$ cat config.mk
export PLATFORM = ihp-sg13g2
export DESIGN_NAME = mc_maindec
export DESIGN_NICKNAME = d
export VERILOG_FILES = /design/src/rtl/mc_maindec.sv
export SDC_FILE = /design/constraint.sdc
export NUM_CORES = 1
export LEC_CHECK = 0
export BUFFER_PORTS_ARGS = -buffer_cell sg13g2_buf_4
export CAP_MARGIN = 20
export CORE_MARGIN = 20
export CORE_UTILIZATION = 39
export CTS_CLUSTER_SIZE = 7
export DETAILED_ROUTE_END_ITERATION = 6
export SLEW_MARGIN = 20
export SYNTH_ARGS = -nofsm -noshare
export SYNTH_HDL_FRONTEND = slang
export SYNTH_SLANG_ARGS = --single-unit
$ cat constraint.sdc
create_clock -name clk -period 2 [get_ports clk]
set_input_delay 0.2 -clock clk [delete_from_list [all_inputs] [get_ports clk]]
set_output_delay 0.2 -clock clk [all_outputs]
set_load 0.01 [all_outputs]
$ cat src/rtl/mc_maindec.sv
// mc_maindec: multicycle main control unit for the 4-bit CPU datapath.
// Steps each instruction through fetch/decode/execute/memory/writeback over a
// shared instruction/data memory with a ready handshake. Also handles a
// multi-cycle divider, traps illegal opcodes and times out stalled memory.
//
// Parameters:
//   OPW     - opcode width (>= 4); opcodes >= 16 are illegal
//   TIMEOUT - max cycles of mem_req without mem_ready before trapping (0 = off)
// Ports:
//   clk, reset           - rising-edge clock, async active-high reset
//   op                   - opcode from the instruction register
//   zero                 - ALU zero flag (drives pcsrc in BRANCH)
//   mem_ready            - memory completed the current request this cycle
//   div_done             - divider result valid
//   mem_req, iord        - memory request, address select (0 PC, 1 ALU)
//   memwrite ... jump    - datapath controls
//   aluop                - 00 add, 01 sub/compare, 10 R-type
//   div_start            - one-cycle divider start pulse
//   instr_done           - pulse on the last cycle of each instruction
//   illegal, bus_err     - sticky trap causes
//   state                - current state encoding (debug)
module mc_maindec #(
  parameter int unsigned OPW     = 4,
  parameter int unsigned TIMEOUT = 16
) (
  input  logic           clk,
  input  logic           reset,
  input  logic [OPW-1:0] op,
  input  logic           zero,
  input  logic           mem_ready,
  input  logic           div_done,
  output logic           mem_req,
  output logic           iord,
  output logic           memwrite,
  output logic           irwrite,
  output logic           pcwrite,
  output logic           pcsrc,
  output logic           alusrc,
  output logic           regdst,
  output logic           regwrite,
  output logic           memtoreg,
  output logic           jump,
  output logic [1:0]     aluop,
  output logic           div_start,
  output logic           instr_done,
  output logic           illegal,
  output logic           bus_err,
  output logic [3:0]     state
);

  // Keep at least one counter bit so TIMEOUT=0 still elaborates.
  localparam int unsigned CntW = (TIMEOUT > 0) ? $clog2(TIMEOUT + 1) : 1;

  typedef enum logic [3:0] {
    StIdle    = 4'd0,
    StFetch   = 4'd1,
    StDecode  = 4'd2,
    StExecR   = 4'd3,
    StDivWait = 4'd4,
    StMemAddr = 4'd5,
    StMemRd   = 4'd6,
    StMemWr   = 4'd7,
    StWbMem   = 4'd8,
    StExecI   = 4'd9,
    StBranch  = 4'd10,
    StJump    = 4'd11,
    StTrap    = 4'd12
  } state_e;

  state_e            state_q, state_d;
  logic [CntW-1:0]   cnt_q, cnt_d;
  logic              store_q, store_d;
  logic              illegal_q, illegal_d;
  logic              bus_err_q, bus_err_d;

  logic [31:0]       op_ext;
  logic              op_illegal;
  logic [3:0]        opc;
  logic              timeout_hit;
  logic              mem_entry;

  // Zero-extend so the >= 16 test works for any OPW, including OPW = 4.
  assign op_ext     = 32'(op);
  assign op_illegal = (op_ext > 32'd15);
  assign opc        = op[3:0];

  // Trap on the request cycle that would bring the count up to TIMEOUT.
  always_comb begin
    timeout_hit = 1'b0;
    if (TIMEOUT != 0) begin
      timeout_hit = !mem_ready && (cnt_q == CntW'(TIMEOUT - 1));
    end
  end

  always_comb begin
    state_d    = state_q;
    store_d    = store_q;
    illegal_d  = illegal_q;
    bus_err_d  = bus_err_q;
    mem_req    = 1'b0;
    iord       = 1'b0;
    memwrite   = 1'b0;
    irwrite    = 1'b0;
    pcwrite    = 1'b0;
    pcsrc      = 1'b0;
    alusrc     = 1'b0;
    regdst     = 1'b0;
    regwrite   = 1'b0;
    memtoreg   = 1'b0;
    jump       = 1'b0;
    aluop      = 2'b00;
    div_start  = 1'b0;
    instr_done = 1'b0;

    case (state_q)
      StIdle: state_d = StFetch;

      StFetch: begin
        mem_req = 1'b1;
        if (mem_ready) begin
          irwrite = 1'b1;
          pcwrite = 1'b1;
          state_d = StDecode;
        end else if (timeout_hit) begin
          bus_err_d = 1'b1;
          state_d   = StTrap;
        end
      end

      StDecode: begin
        if (op_illegal) begin
          illegal_d = 1'b1;
          state_d   = StTrap;
        end else begin
          case (opc)
            4'd8: begin
              div_start = 1'b1;
              state_d   = StDivWait;
            end
            4'd10, 4'd11: begin
              store_d = (opc == 4'd11);
              state_d = StMemAddr;
            end
            4'd12, 4'd13: state_d = StExecI;
            4'd14:        state_d = StBranch;
            4'd15:        state_d = StJump;
            default:      state_d = StExecR;  // 0-7 and 9
          endcase
        end
      end

      StExecR: begin
        aluop      = 2'b10;
        regdst     = 1'b1;
        regwrite   = 1'b1;
        instr_done = 1'b1;
        state_d    = StFetch;
      end

      StDivWait: begin
        aluop  = 2'b10;
        regdst = 1'b1;
        if (div_done) begin
          regwrite   = 1'b1;
          instr_done = 1'b1;
          state_d    = StFetch;
        end
      end

      StMemAddr: begin
        alusrc  = 1'b1;
        state_d = store_q ? StMemWr : StMemRd;
      end

      StMemRd: begin
        mem_req = 1'b1;
        iord    = 1'b1;
        alusrc  = 1'b1;
        if (mem_ready) begin
          state_d = StWbMem;
        end else if (timeout_hit) begin
          bus_err_d = 1'b1;
          state_d   = StTrap;
        end
      end

      StMemWr: begin
        mem_req  = 1'b1;
        iord     = 1'b1;
        memwrite = 1'b1;
        alusrc   = 1'b1;
        if (mem_ready) begin
          instr_done = 1'b1;
          state_d    = StFetch;
        end else if (timeout_hit) begin
          bus_err_d = 1'b1;
          state_d   = StTrap;
        end
      end

      StWbMem: begin
        memtoreg   = 1'b1;
        regwrite   = 1'b1;
        instr_done = 1'b1;
        state_d    = StFetch;
      end

      StExecI: begin
        alusrc     = 1'b1;
        regwrite   = 1'b1;
        instr_done = 1'b1;
        state_d    = StFetch;
      end

      StBranch: begin
        aluop      = 2'b01;
        pcsrc      = zero;
        instr_done = 1'b1;
        state_d    = StFetch;
      end

      StJump: begin
        jump       = 1'b1;
        pcwrite    = 1'b1;
        instr_done = 1'b1;
        state_d    = StFetch;
      end

      StTrap: state_d = StTrap;

      default: state_d = StIdle;
    endcase
  end

  // Counter restarts whenever a new memory wait begins or memory answers.
  assign mem_entry = (state_d != state_q) &&
                     ((state_d == StFetch) || (state_d == StMemRd) || (state_d == StMemWr));

  always_comb begin
    cnt_d = cnt_q;
    if (mem_ready || mem_entry) begin
      cnt_d = '0;
    end else if (mem_req) begin
      cnt_d = cnt_q + CntW'(1);
    end
  end

  always_ff @(posedge clk or posedge reset) begin
    if (reset) begin
      state_q   <= StIdle;
      cnt_q     <= '0;
      store_q   <= 1'b0;
      illegal_q <= 1'b0;
      bus_err_q <= 1'b0;
    end else begin
      state_q   <= state_d;
      cnt_q     <= cnt_d;
      store_q   <= store_d;
      illegal_q <= illegal_d;
      bus_err_q <= bus_err_d;
    end
  end

  assign illegal = illegal_q;
  assign bus_err = bus_err_q;
  assign state   = state_q;

endmodule

Word level (Yosys, flattened, before mapping)
Index checks and enable logic that the tools add are counted.

storage, ports and cells
  register bits = 12
  bits of input ports = 9
  output and inout port bits = 21
  logic and storage cells = 82

cells by class
  $add $sub $neg = 1
  $lt $le $gt $ge = 1
  equality and inequality tests = 24
  multiplexer cells = 29
  bitwise operators = 2
  reduce and logical (&&, ||, !) cells = 20

operator list
  operator                                                                count
  4-bit equality test (second input constant)                             12
  4-bit one-hot mux with 8 select lines                                   1
  4-bit by 3-bit equality test with 1-bit output (second input constant)  6
  4-bit 2-to-1 mux                                                        6
  4-bit one-hot mux with 5 select lines                                   1
  1-bit 2-to-1 mux                                                        15
  5-bit 2-to-1 mux                                                        2
  4-bit by 1-bit equality test with 1-bit output (second input constant)  2
  4-bit by 2-bit equality test with 1-bit output (second input constant)  2
  2-bit OR reduction                                                      4
  3-bit AND reduction                                                     2
  3-bit OR reduction                                                      2
  6-bit OR reduction                                                      1
  5-bit by 1-bit adder with 5-bit output (second input constant)          1
  5-bit by 4-bit equality test with 1-bit output (second input constant)  1
  5-bit OR reduction                                                      1
  4-bit > comparator (second input constant)                              1
  4-bit zero test                                                         1
  4-bit inequality test                                                   1
  1-bit one-hot mux with 2 select lines                                   2
  2-bit one-hot mux with 2 select lines                                   1
  4-bit OR reduction                                                      1
  1-bit logical OR                                                        3
  1-bit one-hot mux with 3 select lines                                   1
  other kinds (5)                                                         7

Depth between registers and ports, before layout
Gate-level depths: netlist of run 1.

  depth in word-level cells = 11
  depth in mapped cells = 7
  depth with buffers taken out = 6

Least setup slack after synthesis of run 1
Ideal clock, no wire load.

  path type = flip-flop to flip-flop
  start point = register state_q[2] (netlist: state[2])
  end point = register cnt_q[4]
  setup time = 139 ps
  data arrival time = 1099 ps
  required time = 1861 ps
  path slack = 762 ps
  stages on the path, launching flop included = 8
  buffers on the path = 1
  clock period less this slack = 1238 ps
  path through = dfrbpq_1 buf_16 nand2b_1 o21ai_1 and2_2 nand4_1 nand2b_1 a221oi_1

between the ends
  elaborated cells between the ends (all ways) = 32
  classes of those cells = eq/ne: 16; mux: 8; reduce/logical: 8

RTL lines
  what                                                                                                                     line  RTL
  from (decl)                                                                                                              70    state_e state_q, state_d;
  from (signal assigned)                                                                                                   250   state_q <= StIdle;
  from (signal assigned)                                                                                                   256   state_q <= state_d;
  4-bit by 3-bit equality test with 1-bit output / 4-bit by 1-bit equality test with 1-bit output (equally long branches)  115   case (state_q)
  3-bit OR reduction (no line) (*)                                                                                         -
  1-bit 2-to-1 mux (*)                                                                                                     115
  named net mem_req                                                                                                        32    output logic mem_req,
  2-bit nonzero test (no line) (*)                                                                                         -
  to (signal assigned)                                                                                                     257   cnt_q <= cnt_d;
  to (decl)                                                                                                                71    logic [CntW-1:0] cnt_q, cnt_d;

The timed path passes the listed nets; every way through them passes the cells marked *.
A chain may end at the register's enable or synchronous reset.

Worst setup path in the final report of run 1
  start point = register state_q[1] (netlist: state[1])
  end point = register cnt_q[4]

between the ends
  longest elaborated chain between the ends = 9
  elaborated cells between the ends (all ways) = 32
  classes of those cells = eq/ne: 16; mux: 8; reduce/logical: 8

RTL lines
  what                                                                                                                     line  RTL
  4-bit equality test (tied with other cells)                                                                              115
  6-bit OR reduction (no line) (tied with other cells)                                                                     -
  4-bit one-hot mux with 8 select lines                                                                                    115
  4-bit by 1-bit equality test with 1-bit output / 4-bit by 3-bit equality test with 1-bit output (equally long branches)  237   ((state_d == StFetch) || (state_d == StMemRd) || (state_d == StMemWr));
  1-bit logical OR (2 in series)                                                                                           237
  1-bit logical AND                                                                                                        236   assign mem_entry = (state_d != state_q) &&
  1-bit logical OR                                                                                                         241   if (mem_ready || mem_entry) begin
  5-bit 2-to-1 mux / 2-bit nonzero test (equally long branches)                                                            -

Parallel ways exist; a longest one is shown, timed or not.

==> impl_metrics.tcl, run 1 <==
set metrics [dict create \
    cts_post_setup_buffers_inserted 0 \
    clkLatencyLatePin_ns 0.16 \
    drt-wirelength-per-cell_um 23.7 \
    core_region_area_sq_um 4320 \
    critPathLaunch "state[1]" \
    grt_pass1_wl_um 6210 \
    grt_setup_unrepaired "no" \
    run_status "finished clean" \
    number_of_optimization_iterations_in_the_first_detailed_route_pass 4 \
    fin_nets 174 \
    setup_viol_count_final 0 \
    fmax_ghz 0.610 \
    setup_total_negative_slack_ns 0 \
    final_util_pct 49.5 \
    worst-slew-pin-transition_ns 0.326 \
    antenna_cells 0 \
    grt_use_total_pct 4.82 \
    gp_routability_congestion 0.470 \
    final_number_of_hold_violating_endpoints 0 \
    timing.slew.headroom_pct 87.0 \
    timing.hold.worst_path_depth 2 \
    synth_cell_type_count 34 \
    initial_utilization_pct 41.4 \
    synth_simple_gate_area_share_pct 38.3 \
    detailed_place_hpwl_um 3270 \
    final_common_cell "sg13g2_buf_4" \
    dp_cells 160 \
    ir_worst_vdd_mv 2.74 \
    grt_start_max_net_pins 9 \
    area_delta_synth_final_pct 19.6 \
    detailroute.via_count 1015 \
    ant_nets 0 \
    synthesis.nets 143 \
    ys_ff_latch 11 \
    synth_xor_xnor_area_share_pct 4.06 \
    regToRegStartpoint "state[1]" \
    max-clock-path-buffers 2 \
    hold_buffer_count_at_cts 0 \
    postRouteWirelength_um 3890 \
    cp_max_fo 8 \
    number_of_global_route_vias_before_repair 1053 \
    die_area_sq_um 11600 \
    post-synth-top-area-cell "sg13g2_dfrbpq_1" \
    pin_count 30 \
    post_synth_inst_count 134 \
    final-instance-count-excl-fill 164 \
    cts.sink_count 11 \
    timing.reg2reg.worst_path_depth 7 \
    finalCritPeriodShare_pct 82.0 \
    row_count 17 \
    numCtsBuffers 3 \
    critPathRequiredTime_ns 2.03 \
    die_span_x_um 108 \
    synth_seq_area_share_pct 30.2 \
    critical_path.endpoint_type "register" \
    crit_arrival_ns 1.67 \
    die_h_um 108 \
    finClkSkew_ns 0.000878 \
    p_leak_uw 0.147 \
    cts_resized 0 \
    post-synth-top-area-fraction_pct 30.2 \
    synth_compound_area_share_pct 14.0 \
    cts_tree "built" \
    cts_root_buffer "sg13g2_buf_2" \
    report.final.slew_viol_count 0 \
    synth-warning-count 1 \
    well_tap_count 0 \
    timing_worst_setup_path_type "register to register" \
    yosys-mux-area-fraction_pct 3.05 \
    drive_above_1_share_pct 23.8 \
    global_route.overflow_total 0 \
    drt_first_iter_violations 53 \
    crit_path_time_final_ns 1.64 \
    vias_per_cell 6.19 \
    max_cap_viol_count 0 \
    portBuffers 28 \
    cts_htree_levels 1 \
    worst_hold_path_type "primary input to register" \
    number_of_max_fanout_violations_in_the_final_report 0 \
    ys_top_cells_by_area "sg13g2_dfrbpq_1, sg13g2_nand2_1, sg13g2_a21oi_1" \
    cts.clk_slew.worst_paths_ns 0.06 \
    synth-main-ff-cell "sg13g2_dfrbpq_1" \
    hold_path_startpoint "mem_ready" \
    syn_area_per_cell_sq_um 13.3 \
    layout_common_cells "sg13g2_buf_4, sg13g2_nand2_1, sg13g2_inv_1, sg13g2_a21oi_1, sg13g2_dfrbpq_1" \
    critPathLaunchType "register" \
    synth.cell_area_sq_um 1790 \
    power_per_cell_area_nw_per_um2 493 \
    drc_violation_count_after_routing 0 \
    final.fill_count 263 \
    antenna_violations_before_repair 0 \
    main_combinational_cell_family_by_area_after_synthesis "simple AND/OR/NAND/NOR gates" \
]
## cells in the mapped netlist, types with 3 or more instances
cell type        number
sg13g2_nor4_1         3
sg13g2_nand2b_1       9
sg13g2_nor3_1         5
sg13g2_nand3_1        7
sg13g2_nor2_1         8
sg13g2_dfrbpq_1      11
sg13g2_nor2b_1        3
sg13g2_a221oi_1       4
sg13g2_nand2_1       15
sg13g2_mux2_1         3
sg13g2_inv_1         10
sg13g2_xnor2_1        3
sg13g2_or2_1          4
sg13g2_o21ai_1        5
sg13g2_and2_1         4
sg13g2_a21oi_1       11
## power by group
| part | switching [uW] | total (uW) | internal [uW] |
|---|---|---|---|
| sequential | 44.6 | 406 | 361 |
| clock | 44.4 | 76.0 | 31.5 |
| combinational | 305 | 571 | 266 |
## sequential cells by signal (all words and copies together) (netlist names)
name / cells
cnt_q: 5
bus_err: 1
store_q: 1
state: 4
## final cells by class
cell class / count / area [sq um] / area share [%]
clock inverters: 1 / 5.44 / 0.255
clock buffers: 3 / 27.2 / 1.27
repair buffers: 33 / 443 / 20.7
flip-flops and latches: 11 / 539 / 25.2
multi-input cells: 105 / 1060 / 49.7
tie cells: 1 / 7.26 / 0.340
inverters: 10 / 54.4 / 2.55
## worst paths after layout
check	endpoint	slack, ns
worst max-delay path	cnt_q[4]	0.36
worst min-delay path	cnt_q[4]	0.19
worst max register to register	cnt_q[4]	0.36
worst min register to register	bus_err	0.29
max in group asynchronous	cnt_q[1]	1.41
min in group asynchronous	state[1]	0.29
## cell families (layout without fill, tap and decap cells)
logic type | count (synthesis) | count (layout)
other cells | 1 | 1
simple gates | 73 | 73
compound gates | 24 | 24
mux | 3 | 3
xor+xnor | 5 | 5
buf+inv | 17 | 47
flops | 11 | 11
## metrics by stage
stage          hold WS, ns  worst slack [ns]  power (uW)  instance area, sq um
2_1_floorplan        0.256             0.762         814                  1790
3_3_place_gp         0.279             0.401         983                  2100
3_5_place_dp         0.281             0.391         979                  2100
4_1_cts              0.190             0.380        1060                  2140
5_1_grt              0.185             0.258        1130                  2140
6_report             0.191             0.361        1050                  2140
## per-layer routing
metal | routed length, um | share of wire (%) | track usage [%]
Metal2 | 2140 | 55 | 12.3
Metal3 | 1660 | 43 | 7.55
Metal4 | 91 | 2.3 | 0
Metal5 | 0 | 0 | 0
## worst max-delay path, stage by stage (launching register included)
cell and delay, ns:
sg13g2_dfrbpq_1 0.27, sg13g2_buf_1 0.18, sg13g2_inv_1 0.19, sg13g2_a21oi_1 0.11, sg13g2_or4_1 0.17, sg13g2_and3_1 0.12, sg13g2_a221oi_1 0.31, sg13g2_a221oi_1 0.16
No activity file was read; power rests on OpenSTA's default activity.
==> run 2, diff against run 1 <==
==> constraint.sdc (replaced) <==
create_clock -name clk -period 1.5 [get_ports clk]
set_input_delay 0.15 -clock clk [delete_from_list [all_inputs] [get_ports clk]]
set_output_delay 0.15 -clock clk [all_outputs]
set_load 0.01 [all_outputs]
==> run 2 against run 1 <==
Compared with the run above:
- fmax grew 16%
- final cell count grew 3.7%
- first-iteration DRC count fell by 19%
- highest routed layer unchanged
- clock skew rose by 0.0018 ns
- clock-buffer cell count is the same
- via count fell by 0.79%
- combinational power rose by 44%
- largest cell class unchanged
==> impl_metrics.tcl, run 2 (synthesis gave the netlist of run 1 again) <==
set metrics [dict create \
    layout.cell_area.non_filler_sq_um 2190 \
    fmax_ghz 0.709 \
    ir_worst_vdd_mv 5.22 \
    grt_start_max_net_pins 9 \
    drive_above_1_share_pct 24.7 \
    cts.sink_count 11 \
    fin_nets 180 \
    timing_worst_setup_path_type "register to register" \
    setup_total_negative_slack_ns 0 \
    worst_hold_path_type "primary input to register" \
    grt_pass1_wl_um 6550 \
    regToRegStartpoint "state[1]" \
    final_util_pct 50.6 \
    setup_viol_count_final 0 \
    metal4_length_um 88 \
    fin_hold_ws_ns 0.140 \
    p_leak_uw 0.144 \
    number_of_max_fanout_violations_in_the_final_report 0 \
    area_delta_synth_final_pct 22.3 \
    postRouteWirelength_um 4040 \
    antenna_cells 0 \
    global_route.overflow_total 0 \
    clkLatencyLatePin_ns 0.16 \
    crit_path_time_final_ns 1.41 \
    finClkSkew_ns 0.00270 \
    largest_register_ff_count 5 \
    final_number_of_hold_violating_endpoints 0 \
    pin_count 30 \
    layout_common_cells "sg13g2_buf_4, sg13g2_nand2_1, sg13g2_inv_1, sg13g2_a21oi_1, sg13g2_dfrbpq_1" \
    row_count 17 \
    crit_arrival_ns 1.46 \
    critPathRequiredTime_ns 1.55 \
    timing.slew.headroom_pct 90.9 \
    power_per_cell_area_nw_per_um2 665 \
    number_of_global_route_vias_before_repair 1055 \
    top_register "cnt_q" \
    run_status "finished clean" \
    drt-metal2-wl_um 2250 \
    worst-slew-pin-transition_ns 0.229 \
    cp_max_fo 8 \
    wl_metal3_um 1710 \
    detailed_place_hpwl_um 3380 \
    cts_root_buffer "sg13g2_buf_2" \
    portBuffers 28 \
    critPathLaunch "state[1]" \
    hold_path_startpoint "mem_ready" \
    final_common_cell "sg13g2_buf_4" \
    cts.clk_slew.worst_paths_ns 0.06 \
    detailed_place.area_sq_um 2140 \
    critical_path.endpoint_type "register" \
    finalWorstSetupSlack_ns 0.0906 \
    core_region_area_sq_um 4320 \
    detailroute.via_count 1007 \
    report.final.slew_viol_count 0 \
    drc_violation_count_after_routing 0 \
    die_span_x_um 108 \
    die_area_sq_um 11600 \
    drt-wirelength-per-cell_um 23.8 \
    antenna_violations_before_repair 0 \
    drt_first_iter_violations 43 \
    grt_use_total_pct 5.18 \
    max_cap_viol_count 0 \
    finalCritPeriodShare_pct 94.0 \
    initial_utilization_pct 41.4 \
    max-clock-path-buffers 2 \
    ant_nets 0 \
    final.fill_count 268 \
    dpl_worst_slack_ns 0.0604 \
    numCtsBuffers 3 \
    die_h_um 108 \
    cts_tree "built" \
    well_tap_count 0 \
    number_of_optimization_iterations_in_the_first_detailed_route_pass 4 \
    vias_per_cell 5.92 \
    critPathLaunchType "register" \
    cts_htree_levels 1 \
    gp_routability_congestion 0.470 \
]
[run 2: cell types whose count changed in the layout (fill, tap and decap cells not counted), sizes merged]
cell / delta
buf: +6
[run 2: what timing repair did]
action	CTS	global route
gates resized for setup	0	2
hold buffers	0	0
setup buffers	0	1
setup endpoints to repair	0	5
[run 2: metal layers]
metal,GRT usage [%],vias up,part of all wire [%]
Metal1,-,534,-
Metal2,13.7,453,56
Metal3,7.80,20,42
Metal4,0,0,2.2
Metal5,0,-,0
[run 2: through the flow]
step	std cells	power (uW)
after floorplan	134	1090
after global placement	165	1330
after detailed placement	165	1340
after CTS	169	1440
after global routing	170	1560
final	170	1450
[run 2: worst paths after layout]
kind	to	slack [ns]	cells past startpoint
worst max-delay path	cnt_q[1]	0.09	8
worst min-delay path	cnt_q[4]	0.14	2
worst max register to register	cnt_q[1]	0.09	8
worst min register to register	bus_err	0.30	1
max in group asynchronous	cnt_q[0]	0.96	3
min in group asynchronous	cnt_q[4]	0.24	2
[run 2: power by group]
part | internal (uW) | switching (uW)
clock network | 41.9 | 59.1
logic | 390 | 430
registers | 483 | 49.6
total | 915 | 538
[run 2: cell type report]
type	count	area, sq um	area share [%]
timing repair buffer	39	490	22.4
inverter	10	54.4	2.49
sequential	11	541	24.7
multi-input combinational	105	1060	48.5
tie	1	7.26	0.332
clock inverter	1	5.44	0.249
clock buffer	3	27.2	1.24
[run 2: worst max-delay path, cell delays in order (launching register included)]
cell             delay, ns
sg13g2_dfrbpq_1       0.22
sg13g2_buf_1          0.13
sg13g2_inv_1          0.16
sg13g2_a21oi_1        0.09
sg13g2_or4_1          0.16
sg13g2_and3_1         0.12
sg13g2_a221oi_1       0.18
sg13g2_buf_1          0.15
sg13g2_a21oi_1        0.08
==> run 3, diff against run 2 <==
--- a/config.mk
+++ b/config.mk
@@ -7,10 +7,11 @@
 export LEC_CHECK = 0
 export BUFFER_PORTS_ARGS = -buffer_cell sg13g2_buf_4
 export CAP_MARGIN = 20
-export CORE_MARGIN = 20
-export CORE_UTILIZATION = 39
+export CORE_MARGIN = 17
+export CORE_UTILIZATION = 40
 export CTS_CLUSTER_SIZE = 7
 export DETAILED_ROUTE_END_ITERATION = 6
+export PLACE_DENSITY = 0.65
 export SLEW_MARGIN = 20
 export SYNTH_ARGS = -nofsm -noshare
 export SYNTH_HDL_FRONTEND = slang
==> run 3 against run 2 <==
Compared with the run above:
- fmax rose by 2.8%
- sequential power rose by 2%
- non-clock buffer count did not move
- global-route usage rose by 0.29 points
- routed wire length fell by 3.9%
- first-iteration DRC count rose by 100%
- critical path depth did not move
- cell area rose by 0.25%
- register-to-register slack improved by 0.04 ns
- die area fell by 12%
- sequential share of layout area barely moved
- critical endpoint is now cnt_q[4]
- largest power group unchanged
==> impl_metrics.tcl, run 3 (synthesis gave the netlist of run 1 again) <==
set metrics [dict create \
    layout_common_cells "sg13g2_buf_4, sg13g2_nand2_1, sg13g2_inv_1, sg13g2_a21oi_1" \
    path_cells "buf_2 -> nand2b_1 -> o21ai_1 -> a221oi_1 -> and3_1 -> a221oi_1 -> buf_2 -> a221oi_1" \
    finClkSkew_ns 0.00887 \
    antenna_cells 0 \
    cts_htree_levels 1 \
    detailed_place_hpwl_um 3230 \
    worst_hold_path_type "primary input to register" \
    finalWorstSetupSlack_ns 0.130 \
    drive_above_1_share_pct 26.5 \
    grt_use_total_pct 5.47 \
    hold_buffer_count_at_cts 0 \
    wl_metal3_um 1720 \
    setup_viol_count_final 0 \
    number_of_max_fanout_violations_in_the_final_report 0 \
    vias_per_cell 6.33 \
    cpPeakStageDelay_ns 0.25 \
    worst_path_dominant_cell_family "compound AO/OA/AOI/OAI gates" \
    pin_count 30 \
    crit_top_cell "sg13g2_a221oi_1" \
    number_of_optimization_iterations_in_the_first_detailed_route_pass 4 \
    fin_hold_ws_ns 0.128 \
    cts.clk_slew.worst_paths_ns 0.07 \
    grt_pass1_wl_um 6400 \
    drt-metal2-wl_um 2030 \
    cts.sink_count 11 \
    p_leak_uw 0.142 \
    detailroute.via_count 1076 \
    run_status "finished clean" \
    final_number_of_hold_violating_endpoints 0 \
    fmax_ghz 0.730 \
    worst-slew-pin-transition_ns 0.219 \
    drt_first_iter_violations 86 \
    crit_arrival_ns 1.41 \
    row_count 17 \
    drt-wirelength-per-cell_um 22.8 \
    die_h_um 101 \
    final_common_cell "sg13g2_buf_4" \
    timing.slew.headroom_pct 91.3 \
    final-instance-count-excl-fill 170 \
    core_region_area_sq_um 4260 \
    fin_nets 180 \
    power_per_cell_area_nw_per_um2 665 \
    numCtsBuffers 3 \
    critical_path.n_buffers_inverters 2 \
    portBuffers 28 \
    metal4_length_um 131 \
    clkLatencyLatePin_ns 0.17 \
    max_cap_viol_count 0 \
    number_of_global_route_vias_before_repair 1055 \
    timing_worst_setup_path_type "register to register" \
    cts_tree "built" \
    top_register "cnt_q" \
    final.fill_count 252 \
    largest_register_ff_count 5 \
    max-clock-path-buffers 2 \
    dp_cells 164 \
    die_area_sq_um 10200 \
    finalCritPeriodShare_pct 91.4 \
    area_delta_synth_final_pct 22.6 \
    critPathRequiredTime_ns 1.54 \
    die_span_x_um 101 \
    initial_utilization_pct 42.0 \
    cp_max_fo 8 \
    grt_start_max_net_pins 9 \
    ir_worst_vdd_mv 7.78 \
    crit_path_time_final_ns 1.37 \
    drc_violation_count_after_routing 0 \
    antenna_violations_before_repair 0 \
    cts_root_buffer "sg13g2_buf_2" \
    crit_path_top_delay_cell "sg13g2_dfrbpq_2" \
    gp_routability_congestion 0.500 \
    critical_path.endpoint_type "register" \
    ant_nets 0 \
    report.final.slew_viol_count 0 \
    well_tap_count 0 \
    global_route.overflow_total 0 \
    dpl_worst_slack_ns 0.0751 \
    critPathLaunchType "register" \
    postRouteWirelength_um 3880 \
]
## run 3: cell count changes in the layout (fill, tap and decap cells not counted)
cell             change
sg13g2_dfrbpq_2      +1
sg13g2_dfrbpq_1      -1
sg13g2_buf_1         -2
sg13g2_buf_2         +2
## run 3: report_power, final
part / switching [uW] / internal, uW
sequential: 58.9 / 485
clock: 61.6 / 42.0
combinational: 416 / 393
## run 3: final timing paths
path,start,to,slack (ns),depth (start not counted)
min reg2reg,bus_err,bus_err,0.31,1
max in group asynchronous,reset,cnt_q[2],0.95,3
min,mem_ready,cnt_q[4],0.13,2
min in group asynchronous,reset,state[1],0.25,2
max,state[1],cnt_q[4],0.13,8
max reg2reg,state[1],cnt_q[4],0.13,8
## run 3: layout make-up
| type | count | area (sq um) | share of cell area [%] |
|---|---|---|---|
| Timing Repair Buffer | 39 | 494 | 22.5 |
| Clock buffer | 3 | 27.2 | 1.24 |
| Inverter | 10 | 54.4 | 2.48 |
| Clock inverter | 1 | 5.44 | 0.248 |
| Multi-Input combinational cell | 105 | 1060 | 48.4 |
| Tie cell | 1 | 7.26 | 0.331 |
| Sequential cell | 11 | 543 | 24.8 |
## run 3: layer usage
metal / up-vias / GRT usage (%) / part of all wire [%]
Metal5: - / 0 / 0
Metal4: 0 / 0 / 3.4
Metal3: 32 / 8.19 / 44
Metal2: 505 / 14.6 / 52
Metal1: 539 / - / -
## run 3: stage by stage
step / setup TNS [ns] / util [%] / total power [uW] / area, sq um
after floorplan: 0 / - / 1090 / 1790
after global placement: 0 / 50.2 / 1320 / 2140
after detailed placement: 0 / 50.2 / 1320 / 2140
after CTS: 0 / 50.9 / 1430 / 2170
after global routing: -0.00789 / 51.5 / 1570 / 2190
final: 0 / 51.5 / 1460 / 2190
## run 3: what timing repair did
action / 4_1_cts / 5_1_grt
setup buffers: 0 / 2
gates resized for setup: 0 / 3
endpoints found under the setup margin: 0 / 5
